### config.mk
export PLATFORM = asap7
export DESIGN_NAME = led_s2p_rx
export DESIGN_NICKNAME = d
export VERILOG_FILES = /design/src/rtl/led_s2p_rx.sv
export SDC_FILE = /design/constraint.sdc
export NUM_CORES = 1
export LEC_CHECK = 0
export BUFFER_PORTS_ARGS = -buffer_cell BUFx2_ASAP7_75t_R
export CORE_ASPECT_RATIO = 0.8
export CORE_MARGIN = 1.5
export CORE_UTILIZATION = 30
export CORNER = TC
export DETAILED_ROUTE_END_ITERATION = 10
export HOLD_SLACK_MARGIN = 15.0
export PLACE_DENSITY = 0.57
export SLEW_MARGIN = 20
export SYNTH_ARGS = -nofsm -noshare
export SYNTH_HDL_FRONTEND = slang
export SYNTH_SLANG_ARGS = --single-unit
### constraint.sdc
# times in ps, capacitances in fF
create_clock -name clk -period 627 [get_ports clk]
set_clock_uncertainty 20 [all_clocks]
set_input_delay 94.05 -clock clk [delete_from_list [all_inputs] [get_ports clk]]
set_output_delay 94.05 -clock clk [all_outputs]
set_load 0.5 [all_outputs]
### src/rtl/led_s2p_rx.sv
// Serial-to-parallel receiver for the 16-LED link: oversamples LED_CLK/LED_DO and emits each completed frame.
// Define LED_RX_TIMEOUT_EN to abort partial frames after TIMEOUT clk cycles of LED_CLK idling high.
module led_s2p_rx #(
  parameter int WIDTH       = 16,
  parameter int SYNC_STAGES = 2,
  parameter int TIMEOUT     = 64
) (
  input  logic             clk,
  input  logic             rst,
  input  logic             LED_CLK,
  input  logic             LED_DO,
  input  logic             LED_CLR,
  input  logic             LED_EN,
  output logic [WIDTH-1:0] data,
  output logic             valid,
  output logic             busy,
  output logic             frame_err
);

  localparam int CNT_W = $clog2(WIDTH) + 1;

  typedef enum logic {IDLE, SHIFT} state_t;

  logic [SYNC_STAGES-1:0] clkSync_q, doSync_q, clrSync_q, enSync_q;
  logic                   clkPrev_q;
  logic                   clkS, doS, clrS, enS;
  logic                   fall_q, en_q, bit_q, clrLow_q;
  state_t                 state_q;
  logic [WIDTH-1:0]       sh_q, data_q;
  logic [CNT_W-1:0]       cnt_q;
  logic                   valid_q, err_q;

  assign clkS = clkSync_q[SYNC_STAGES-1];
  assign doS  = doSync_q[SYNC_STAGES-1];
  assign clrS = clrSync_q[SYNC_STAGES-1];
  assign enS  = enSync_q[SYNC_STAGES-1];

  // Chains reset to the idle-high level so leaving reset never looks like a falling edge.
  always_ff @(posedge clk) begin
    if (rst) begin
      clkSync_q <= '1;
      doSync_q  <= '1;
      clrSync_q <= '1;
      enSync_q  <= '1;
      clkPrev_q <= 1'b1;
    end else begin
      clkSync_q <= {clkSync_q[SYNC_STAGES-2:0], LED_CLK};
      doSync_q  <= {doSync_q[SYNC_STAGES-2:0], LED_DO};
      clrSync_q <= {clrSync_q[SYNC_STAGES-2:0], LED_CLR};
      enSync_q  <= {enSync_q[SYNC_STAGES-2:0], LED_EN};
      clkPrev_q <= clkS;
    end
  end

  always_ff @(posedge clk) begin
    if (rst) begin
      fall_q   <= 1'b0;
      en_q     <= 1'b0;
      bit_q    <= 1'b0;
      clrLow_q <= 1'b0;
    end else begin
      fall_q   <= clkPrev_q & ~clkS;
      en_q     <= enS;
      bit_q    <= ~doS;
      clrLow_q <= ~clrS;
    end
  end

`ifdef LED_RX_TIMEOUT_EN
  localparam int IDLE_W = $clog2(TIMEOUT + 1);
  logic [IDLE_W-1:0] idle_q;
`else
  logic unusedTimeout;
  assign unusedTimeout = (TIMEOUT > 0);
`endif

  // Clear beats a simultaneous fall; the WIDTH-th accepted bit publishes the frame.
  always_ff @(posedge clk) begin
    if (rst) begin
      state_q <= IDLE;
      sh_q    <= '0;
      cnt_q   <= '0;
      data_q  <= '0;
      valid_q <= 1'b0;
      err_q   <= 1'b0;
`ifdef LED_RX_TIMEOUT_EN
      idle_q  <= '0;
`endif
    end else begin
      valid_q <= 1'b0;
      err_q   <= 1'b0;
      if (clrLow_q) begin
        sh_q    <= '0;
        cnt_q   <= '0;
        state_q <= IDLE;
        err_q   <= (cnt_q != '0);
`ifdef LED_RX_TIMEOUT_EN
        idle_q  <= '0;
`endif
      end else if (fall_q && en_q) begin
`ifdef LED_RX_TIMEOUT_EN
        idle_q <= '0;
`endif
        if (cnt_q == CNT_W'(WIDTH - 1)) begin
          data_q  <= {sh_q[WIDTH-2:0], bit_q};
          valid_q <= 1'b1;
          sh_q    <= '0;
          cnt_q   <= '0;
          state_q <= IDLE;
        end else begin
          sh_q    <= {sh_q[WIDTH-2:0], bit_q};
          cnt_q   <= cnt_q + CNT_W'(1);
          state_q <= SHIFT;
        end
      end
`ifdef LED_RX_TIMEOUT_EN
      else if (state_q == SHIFT) begin
        if (fall_q) begin
          idle_q <= '0;
        end else if (clkS) begin
          if (idle_q == IDLE_W'(TIMEOUT - 1)) begin
            sh_q    <= '0;
            cnt_q   <= '0;
            state_q <= IDLE;
            err_q   <= 1'b1;
            idle_q  <= '0;
          end else begin
            idle_q <= idle_q + IDLE_W'(1);
          end
        end
      end
`endif
    end
  end

  assign data      = data_q;
  assign valid     = valid_q;
  assign busy      = (state_q == SHIFT);
  assign frame_err = err_q;

endmodule

==> metrics.csv, run 1 <==
metric;value;unit
DR vias;1599;
DRC violations left;0;
Setup CP Type;flip-flop to flip-flop;
wirelength, routed;417;um
cell at the slowest stage of the critical path;OR4x2_ASAP7_75t_R;
final period utilization;0.503;
stage delay of the slowest cell on the critical path;84;ps
die area;155;sq um
total overflow reported by the global router;0;
clock latency of the later-clocked register in the worst-skew pair;56;ps
fmax;3170;MHz
startpoint of the tightest hold check path;enSync_q[0]$_SDFF_PP1_;
post-synthesis average cell area;0.144;sq um
setup repair after global routing missed its margin;no;
Crit. End Element;flip-flop;
synth-to-layout area growth;11.7;%
vias in the first global route;1448;
data required time of the worst path;652;ps
total clock buffers created by CTS;5;
count of final max-slew check failures;0;
startpoint of the worst register-to-register path;cnt_q[0]$_SDFFE_PP0P_;
arrival time worst endpoint;340;ps
worst vdd ir;0.988;mV
CTS Buffer Depth;2;
number of buffer cells added on primary ports;24;
drt wl/cell;1.56;um
Largest delay share family, worst path;simple AND/OR/NAND/NOR gates;
Inserted Diodes;0;
synthesized netlist net count;192;
critical path depth;3;
Setup Slack @ Placement;263;ps
number of iterations in the first detailed-routing pass;3;
Flop pwr share;0.677;
number of violations reported at the end of detailed-routing iteration 0;19;
total setup violations reported at the end of the flow;0;
portion of synthesized cell area occupied by the leading cell type;0.566;
share of power burned in the clock network;0.297;
FF+latch count, synth;52;
switching share of power;0.220;
switching power;32.1;uW
antenna-violating nets left;0;
HPWL after DPL;281;um
highest-count cells in the layout ignoring fill and taps;DFFHQNx1_ASAP7_75t_R (52), INVx1_ASAP7_75t_R (38), BUFx2_ASAP7_75t_R (31), OA211x2_ASAP7_75t_R (19);
top-level I/O count;25;
depth of the CTS H-tree;2;
run status;completed;
die height;11.4;um
count of nets after finishing;212;
sink count of the clock tree;52;
max-slew headroom at the worst pin;0.463;
total area of sequential cells;15.2;sq um
number of distinct library cell variants in the gate-level netlist after synthesis;19;
core area;85.3;sq um
top cells by area, synth;DFFHQNx1_ASAP7_75t_R (57%), OA211x2_ASAP7_75t_R (8.3%), AO32x1_ASAP7_75t_R (6.5%);
cell at the root of the clock tree;BUFx2_ASAP7_75t_R;
cell-by-cell trace of the critical path;OR4x2 > NOR3x1 > OA211x2;
Avg Vias per Cell;5.99;
TritonCTS clock tree;built;
launching instance or port of the critical path;cnt_q[0]$_SDFFE_PP0P_;
area leader, netlist;DFFHQNx1_ASAP7_75t_R;
starting utilization of the core area;0.314;
minimum setup slack in the final design;311;ps
Buf/Inv on CP;0;
overall fraction of global-route tracks in use;0.0327;
Mapped Area;26.8;sq um
worst-case reg-to-reg path depth;3;
final weighted congestion of routability-driven global placement;0.501;
Hold Crit Depth;1;
Setup Fix Bufs, Post-CTS;0;
Power Internal;114;uW
Max FO, Critical Path;22;
final total negative setup slack;0;ps
width of the die;13.6;um
clock transition at the register clock pins on the worst setup and hold paths after CTS;42;ps
max capacitance violation total;0;
power density over cell area;4880;nW/um^2
cts-stage hold buffer count;0;
Row Count;30;
number of gates resized after cts;0;
number of inserted filler cells in the final layout;417;
Synth Instances;186;
static leakage;0.0260;uW
area of the multi-input gates;8.94;sq um
first-pass GRT wire length;680;um
Worst Max-Slew Pin Slew;172;ps
combinational power share;0.027;
proportion of synthesized chip area in sequential cells;0.566;
fraction of layout instances using a drive strength above 1;0.319;
worst hold-check path type;flip-flop to flip-flop;
pin count of the biggest net entering global routing;28;
number of warning messages in the yosys log;1;
most common cell after layout, fill and taps aside;DFFHQNx1_ASAP7_75t_R;
kind of start point of the critical path;flip-flop;
Min Clock Period, post-route;316;ps
total count of hold-check failures in the final report;0;
## final cells by class
cell class | instances | share of cell area
clock buffer | 8 | 0.0210
multi-input combinational | 85 | 0.299
inverter | 38 | 0.0556
timing repair buffer | 24 | 0.0585
tap | 60 | 0.0585
sequential | 52 | 0.507
## cell families after synthesis
kind of cell    count (synthesis)  share of synthesized area
buf+inv                        49                     0.0997
compound gates                 35                      0.153
xor+xnor                        1                    0.00599
simple gates                   49                      0.175
flops                          52                      0.566
## worst reg2reg max path: cells and delay by family (launching register included)
family	cells	stage delay [ps]
flops	1	74
simple gates	2	161
compound gates	1	50
## power groups by stage
stage | sequential [uW] | combinational, uW | clock (uW)
after floorplan | 103 | 3.09 | 0
after detailed placement | 103 | 3.88 | 0
after global routing | 98.7 | 4.15 | 46.3
after global placement | 103 | 3.87 | 0
final | 98.7 | 3.86 | 43.2
after CTS | 98.7 | 3.89 | 44.1
## through the flow
step	total power [uW]	util	cells	cell area, sq um	hold WS (ps)
4_1_cts	147	0.350	267	29.9	21.0
3_3_place_gp	107	0.343	259	29.3	26.4
2_1_floorplan	106	-	186	26.8	25.7
5_1_grt	149	0.350	267	29.9	24.0
3_5_place_dp	107	0.343	259	29.3	26.4
6_report	146	0.350	267	29.9	20.2
## path summary, 6_finish.rpt
path	end	slack [ps]
max	data[13]$_SDFFE_PP0P_	311
min	enSync_q[1]$_SDFF_PP1_	20
max reg2reg	data[13]$_SDFFE_PP0P_	311
min reg2reg	enSync_q[1]$_SDFF_PP1_	20
## metal layers
layer	global-route usage	routed length (um)
M3	0.0536	173
M2	0.0809	199
M7	0	0
M4	0.0188	32
M5	0.00827	11
M6	0	0
## cells in the mapped netlist
master                instances
OAI21x1_ASAP7_75t_R           1
XOR2x2_ASAP7_75t_R            1
OR4x1_ASAP7_75t_R            15
BUFx2_ASAP7_75t_R             5
BUFx6f_ASAP7_75t_R            2
OR4x2_ASAP7_75t_R             3
NOR3x1_ASAP7_75t_R            1
AND2x2_ASAP7_75t_R            5
BUFx3_ASAP7_75t_R             4
OR3x1_ASAP7_75t_R             2
INVx1_ASAP7_75t_R            38
AND3x1_ASAP7_75t_R            4
AND5x1_ASAP7_75t_R            1
NOR2x1_ASAP7_75t_R            3
OA211x2_ASAP7_75t_R          19
AO32x1_ASAP7_75t_R           15
NAND2x1_ASAP7_75t_R           9
DFFHQNx1_ASAP7_75t_R         52
OR2x2_ASAP7_75t_R             6
## registers in the layout, summed over array words and instances (netlist names)
name / count
data: 16
sh_q: 15
cnt_q: 5
clkSync_q: 2
clrSync_q: 2
doSync_q: 2
enSync_q: 2
bit_q: 1
busy: 1
clkPrev_q: 1
clrLow_q: 1
en_q: 1
fall_q: 1
frame_err: 1
valid: 1
Note: power is estimated with default switching activity, not from simulation.
==> run 2, diff against run 1 <==
--- a/config.mk
+++ b/config.mk
@@ -5,6 +5,7 @@
 export SDC_FILE = /design/constraint.sdc
 export NUM_CORES = 1
 export LEC_CHECK = 0
+export ABC_AREA = 1
 export BUFFER_PORTS_ARGS = -buffer_cell BUFx2_ASAP7_75t_R
 export CORE_ASPECT_RATIO = 0.8
 export CORE_MARGIN = 1.5
@@ -12,7 +13,7 @@
 export CORNER = TC
 export DETAILED_ROUTE_END_ITERATION = 10
 export HOLD_SLACK_MARGIN = 15.0
-export PLACE_DENSITY = 0.57
+export PLACE_DENSITY = 0.58
 export SLEW_MARGIN = 20
 export SYNTH_ARGS = -nofsm -noshare
 export SYNTH_HDL_FRONTEND = slang
==> constraint.sdc (replaced) <==
# times in ps, capacitances in fF
create_clock -name clk -period 260 [get_ports clk]
set_clock_uncertainty 20 [all_clocks]
set_input_delay 39 -clock clk [delete_from_list [all_inputs] [get_ports clk]]
set_output_delay 39 -clock clk [all_outputs]
set_load 0.5 [all_outputs]
==> metrics.csv, run 2 <==
metric;value;unit
final total negative setup slack;0;ps
wirelength, routed;507;um
stage delay of the slowest cell on the critical path;65;ps
Setup CP Type;flip-flop to flip-flop;
total setup violations reported at the end of the flow;0;
power density over cell area;10300;nW/um^2
combinational power share;0.050;
drt wl/cell;1.45;um
Synth Instances;239;
Inserted Diodes;0;
max-slew headroom at the worst pin;0.657;
number of buffer cells added on primary ports;24;
Worst Max-Slew Pin Slew;110;ps
sink count of the clock tree;52;
number of distinct library cell variants in the gate-level netlist after synthesis;22;
proportion of synthesized chip area in sequential cells;0.477;
total area of sequential cells;15.2;sq um
DRC violations left;0;
DR vias;1901;
cell with the most instances after synthesis;DFFHQNx1_ASAP7_75t_R;
kind of start point of the critical path;flip-flop;
TritonCTS clock tree;built;
flip-flop count of the largest register after layout;16;
FF+latch count, synth;52;
overall fraction of global-route tracks in use;0.0367;
Tot Pwr;382;uW
arrival time worst endpoint;280;ps
core area;102;sq um
proportion of synthesized flip-flops having asynchronous set or reset;0;
number of warning messages in the yosys log;1;
Max FO, Critical Path;17;
Crit. End Element;flip-flop;
die area;177;sq um
count of nets after finishing;288;
switching power;86.9;uW
clock latency of the later-clocked register in the worst-skew pair;58;ps
most common cell after layout, fill and taps aside;DFFHQNx1_ASAP7_75t_R;
data required time of the worst path;293;ps
starting utilization of the core area;0.312;
Mapped Area;31.8;sq um
vias in the first global route;1821;
post-synthesis average cell area;0.133;sq um
final period utilization;0.951;
area of the multi-input gates;13.5;sq um
fraction of layout instances using a drive strength above 1;0.261;
top-level I/O count;25;
portion of synthesized cell area occupied by the leading cell type;0.477;
number of iterations in the first detailed-routing pass;2;
fmax;4050;MHz
setup repair after global routing missed its margin;no;
worst vdd ir;3.06;mV
crit-path most repeated cell;NAND2x1_ASAP7_75t_R;
total count of hold-check failures in the final report;0;
depth of the CTS H-tree;2;
Min Clock Period, post-route;247;ps
Flop pwr share;0.623;
static leakage;0.0329;uW
Setup Fix Bufs, Post-CTS;0;
antenna-violating nets left;0;
HPWL after DPL;354;um
first-pass GRT wire length;846;um
max capacitance violation total;0;
synth cell count leaders;DFFHQNx1_ASAP7_75t_R (52), INVx1_ASAP7_75t_R (42), NAND2x1_ASAP7_75t_R (39);
cell-by-cell trace of the critical path;NOR2x1 > NAND2x1 > NOR2x2 > NAND2x1 > AOI21x1;
highest-count cells in the layout ignoring fill and taps;DFFHQNx1_ASAP7_75t_R (52), INVx1_ASAP7_75t_R (42), NAND2x1_ASAP7_75t_R (39), BUFx2_ASAP7_75t_R (37), AOI21x1_ASAP7_75t_R (33);
width of the die;14.5;um
Row Count;33;
final weighted congestion of routability-driven global placement;0.513;
total clock buffers created by CTS;5;
die height;12.2;um
run status;completed;
number of inserted filler cells in the final layout;500;
synthesized netlist net count;245;
total overflow reported by the global router;0;
synth-to-layout area growth;16.6;%
area leader, netlist;DFFHQNx1_ASAP7_75t_R;
clock transition at the register clock pins on the worst setup and hold paths after CTS;29;ps
top cells by area, synth;DFFHQNx1_ASAP7_75t_R (48%), AOI21x1_ASAP7_75t_R (12%), NAND2x1_ASAP7_75t_R (11%);
cell at the root of the clock tree;BUFx4_ASAP7_75t_R;
worst hold-check path type;primary input to flip-flop;
number of violations reported at the end of detailed-routing iteration 0;17;
CTS Buffer Depth;2;
Avg Vias per Cell;5.45;
cell at the slowest stage of the critical path;DFFHQNx1_ASAP7_75t_R;
Main synth FF type;DFFHQNx1_ASAP7_75t_R;
switching share of power;0.227;
count of final max-slew check failures;0;
share of power burned in the clock network;0.326;
pin count of the biggest net entering global routing;23;
Power Internal;295;uW
## run 2: worst paths after layout
kind | startpoint | endpoint | slack, ps | cells after the start
setup reg to reg | cnt_q[0]$_SDFFE_PP0P_ | data[10]$_SDFFE_PP0P_ | 13 | 5
hold reg to reg | enSync_q[0]$_SDFF_PP1_ | enSync_q[1]$_SDFF_PP1_ | 25 | 1
setup / recovery | cnt_q[0]$_SDFFE_PP0P_ | data[10]$_SDFFE_PP0P_ | 13 | 5
hold / removal | rst | clkSync_q[1]$_SDFF_PP1_ | 19 | 5
## run 2: critical path: cells and delay by family, from the launching register on
kind | cells | cell delay (ps)
and+or+nand+nor | 4 | 140
DFF | 1 | 65
AOI/OAI and AO/OA | 1 | 13
## run 2: power by group through the flow
| stage | clock [uW] | sequential [uW] | combinational (uW) |
|---|---|---|---|
| detailed placement | 0 | 249 | 16.4 |
| floorplan | 0 | 249 | 13.0 |
| finish | 125 | 238 | 19.3 |
| global route | 133 | 238 | 20.7 |
| CTS | 128 | 238 | 19.6 |
| global placement | 0 | 249 | 16.4 |
## run 2: cells by family (layout without fill, tap and decap cells)
| group | Yosys count | in the layout | synth area share |
|---|---|---|---|
| AOI/OAI and AO/OA | 70 | 70 | 0.243 |
| DFF | 52 | 52 | 0.477 |
| buffers and inverters | 56 | 100 | 0.100 |
| and+or+nand+nor | 61 | 61 | 0.181 |
## run 2: cell type report
class / count / area share
sequential: 52 / 0.409
multi-input combinational: 131 / 0.363
timing repair buffer: 48 / 0.102
inverter: 44 / 0.0527
tap: 66 / 0.0519
clock buffer: 7 / 0.0200
clock inverter: 1 / 0.00197
## run 2: timing repair
item	4_1_cts	5_1_grt
hold buffers	13	0
gates resized for setup	0	0
endpoints found under the setup margin	0	0
hold endpoints to repair	15	0
## run 2: routing by layer
layer | global-route usage | share of wire | wire length (um)
M7 | 0 | 0 | 0
M3 | 0.0613 | 0.40 | 204
M2 | 0.0927 | 0.49 | 249
M4 | 0.0182 | 0.089 | 45
M5 | 0.00770 | 0.014 | 7
M6 | 0 | 0 | 0
## run 2: metrics by stage
stage / area [sq um] / utilization / setup slack [ps] / std cells / hold slack, ps
after detailed placement: 35.3 / 0.346 / 20.9 / 328 / 26.0
after CTS: 37.1 / 0.364 / 14.5 / 349 / 18.1
after global placement: 35.3 / 0.346 / 20.8 / 328 / 26.0
after global routing: 37.1 / 0.364 / 4.37 / 349 / 18.7
after floorplan: 31.8 / - / 12.7 / 239 / 25.7
final: 37.1 / 0.364 / 12.8 / 349 / 18.7
==> run 3, diff against run 2 <==
--- a/config.mk
+++ b/config.mk
@@ -6,8 +6,8 @@
 export NUM_CORES = 1
 export LEC_CHECK = 0
 export ABC_AREA = 1
-export BUFFER_PORTS_ARGS = -buffer_cell BUFx2_ASAP7_75t_R
-export CORE_ASPECT_RATIO = 0.8
+export BUFFER_PORTS_ARGS = -buffer_cell BUFx3_ASAP7_75t_R
+export CORE_ASPECT_RATIO = 0.6
 export CORE_MARGIN = 1.5
 export CORE_UTILIZATION = 30
 export CORNER = TC
==> metrics.csv, run 3 (synthesis gave the netlist of run 2 again) <==
metric;value;unit
run status;completed;
Min Clock Period, post-route;240;ps
fraction of layout instances using a drive strength above 1;0.264;
number of buffer cells added on primary ports;24;
Detail Route M4 WL;39;um
total setup violations reported at the end of the flow;0;
final hold slack;23.6;ps
static leakage;0.0351;uW
starting utilization of the core area;0.307;
setup repair after global routing missed its margin;no;
final weighted congestion of routability-driven global placement;0.495;
Flop pwr share;0.559;
total clock buffers created by CTS;5;
first-pass GRT wire length;851;um
clock latency of the later-clocked register in the worst-skew pair;61;ps
wirelength, routed;534;um
number of inserted filler cells in the final layout;495;
total overflow reported by the global router;0;
count of final max-slew check failures;0;
arrival time worst endpoint;277;ps
DRC violations left;0;
die area;179;sq um
Avg Vias per Cell;5.63;
share of power burned in the clock network;0.395;
sink count of the clock tree;52;
number of iterations in the first detailed-routing pass;2;
Inserted Diodes;0;
Setup CP Type;flip-flop to flip-flop;
core area;104;sq um
Crit. End Element;flip-flop;
combinational power share;0.046;
worst hold-check path type;primary input to flip-flop;
total count of hold-check failures in the final report;0;
CTS Buffer Depth;2;
wire length the detailed router placed on M2;287;um
count of nets after finishing;289;
flip-flop count of the largest register after layout;16;
die height;11.0;um
clock transition at the register clock pins on the worst setup and hold paths after CTS;32;ps
TritonCTS clock tree;built;
data required time of the worst path;297;ps
final period utilization;0.924;
max capacitance violation total;0;
pin count of the biggest net entering global routing;23;
vias in the first global route;1720;
DR vias;1926;
M3 layer wire length in the routed design;196;um
kind of start point of the critical path;flip-flop;
max-slew headroom at the worst pin;0.658;
most common cell after layout, fill and taps aside;DFFHQNx1_ASAP7_75t_R;
HPWL after DPL;378;um
fmax;4160;MHz
power density over cell area;11300;nW/um^2
switching share of power;0.238;
highest routed metal layer;M5;
worst vdd ir;4.05;mV
antenna-violating nets left;0;
Worst Max-Slew Pin Slew;109;ps
final total negative setup slack;0;ps
cell at the root of the clock tree;BUFx4_ASAP7_75t_R;
top-level I/O count;25;
switching power;102;uW
Max FO, Critical Path;17;
number of gates resized after cts;0;
Row Count;29;
drt wl/cell;1.56;um
number of violations reported at the end of detailed-routing iteration 0;18;
synth-to-layout area growth;19.1;%
Power Internal;324;uW
overall fraction of global-route tracks in use;0.0379;
depth of the CTS H-tree;2;
width of the die;16.3;um
highest-count cells in the layout ignoring fill and taps;DFFHQNx1_ASAP7_75t_R (52), INVx1_ASAP7_75t_R (42), NAND2x1_ASAP7_75t_R (39), AOI21x1_ASAP7_75t_R (33), BUFx3_ASAP7_75t_R (33);
-- run 3: cell types whose count changed in the layout (fill, tap and decap cells not counted), sizes merged --
cell / before / now
CKINVDC: 0 / 1
-- run 3: area by class of cell --
cell class / instances / area, sq um / area share
Tap cell: 58 / 1.69 / 0.0447
Sequential cell: 52 / 15.2 / 0.400
Clock inverter: 2 / 0.452 / 0.0119
Inverter: 44 / 1.95 / 0.0516
Clock buffer: 6 / 0.948 / 0.0250
Multi-Input combinational cell: 131 / 13.5 / 0.355
Timing Repair Buffer: 49 / 4.20 / 0.111
-- run 3: worst paths after layout --
| check | slack, ps | cells past startpoint | from | to |
|---|---|---|---|---|
| min reg2reg | 25 | 1 | clkSync_q[0]$_SDFF_PP1_ | clkSync_q[1]$_SDFF_PP1_ |
| max | 20 | 5 | cnt_q[1]$_SDFFE_PP0P_ | data[12]$_SDFFE_PP0P_ |
| min | 24 | 4 | rst | data[11]$_SDFFE_PP0P_ |
| max reg2reg | 20 | 5 | cnt_q[1]$_SDFFE_PP0P_ | data[12]$_SDFFE_PP0P_ |
-- run 3: timing repair --
action / in CTS / in global routing
hold endpoints to repair: 34 / 0
hold buffers: 14 / 0
setup buffers: 0 / 0
-- run 3: layer usage --
metal | vias to the layer above | GRT usage
M4 | 15 | 0.0210
M5 | 0 | 0.0103
M7 | - | 0
M6 | 0 | 0
M1 | 824 | -
M3 | 58 | 0.0509
M2 | 1029 | 0.106
-- run 3: power groups by stage --
| stage | Sequential (uW) | Combinational (uW) | Clock (uW) |
|---|---|---|---|
| after floorplan | 249 | 13.0 | 0 |
| after global placement | 249 | 16.4 | 0 |
| after detailed placement | 249 | 16.4 | 0 |
| after CTS | 238 | 19.8 | 170 |
| after global routing | 238 | 21.0 | 178 |
| final | 238 | 19.8 | 168 |
-- run 3: metrics by stage --
step,cell area (sq um),power [uW],setup WS [ps],utilization,std cells
floorplan,31.8,261,12.7,-,239
global placement,35.4,265,27.7,0.342,320
detailed placement,35.4,265,22.9,0.342,320
CTS,37.9,428,20.7,0.366,342
global route,37.9,437,10.3,0.366,342
finish,37.9,426,19.8,0.366,342
-- run 3: critical path, stage by stage, from the launching register on --
cell,delay [ps]
DFFHQNx1_ASAP7_75t_R,68
NOR2x1_ASAP7_75t_R,22
NAND2x1_ASAP7_75t_R,29
NOR2x2_ASAP7_75t_R,49
NAND2x1_ASAP7_75t_R,28
AOI21x1_ASAP7_75t_R,12
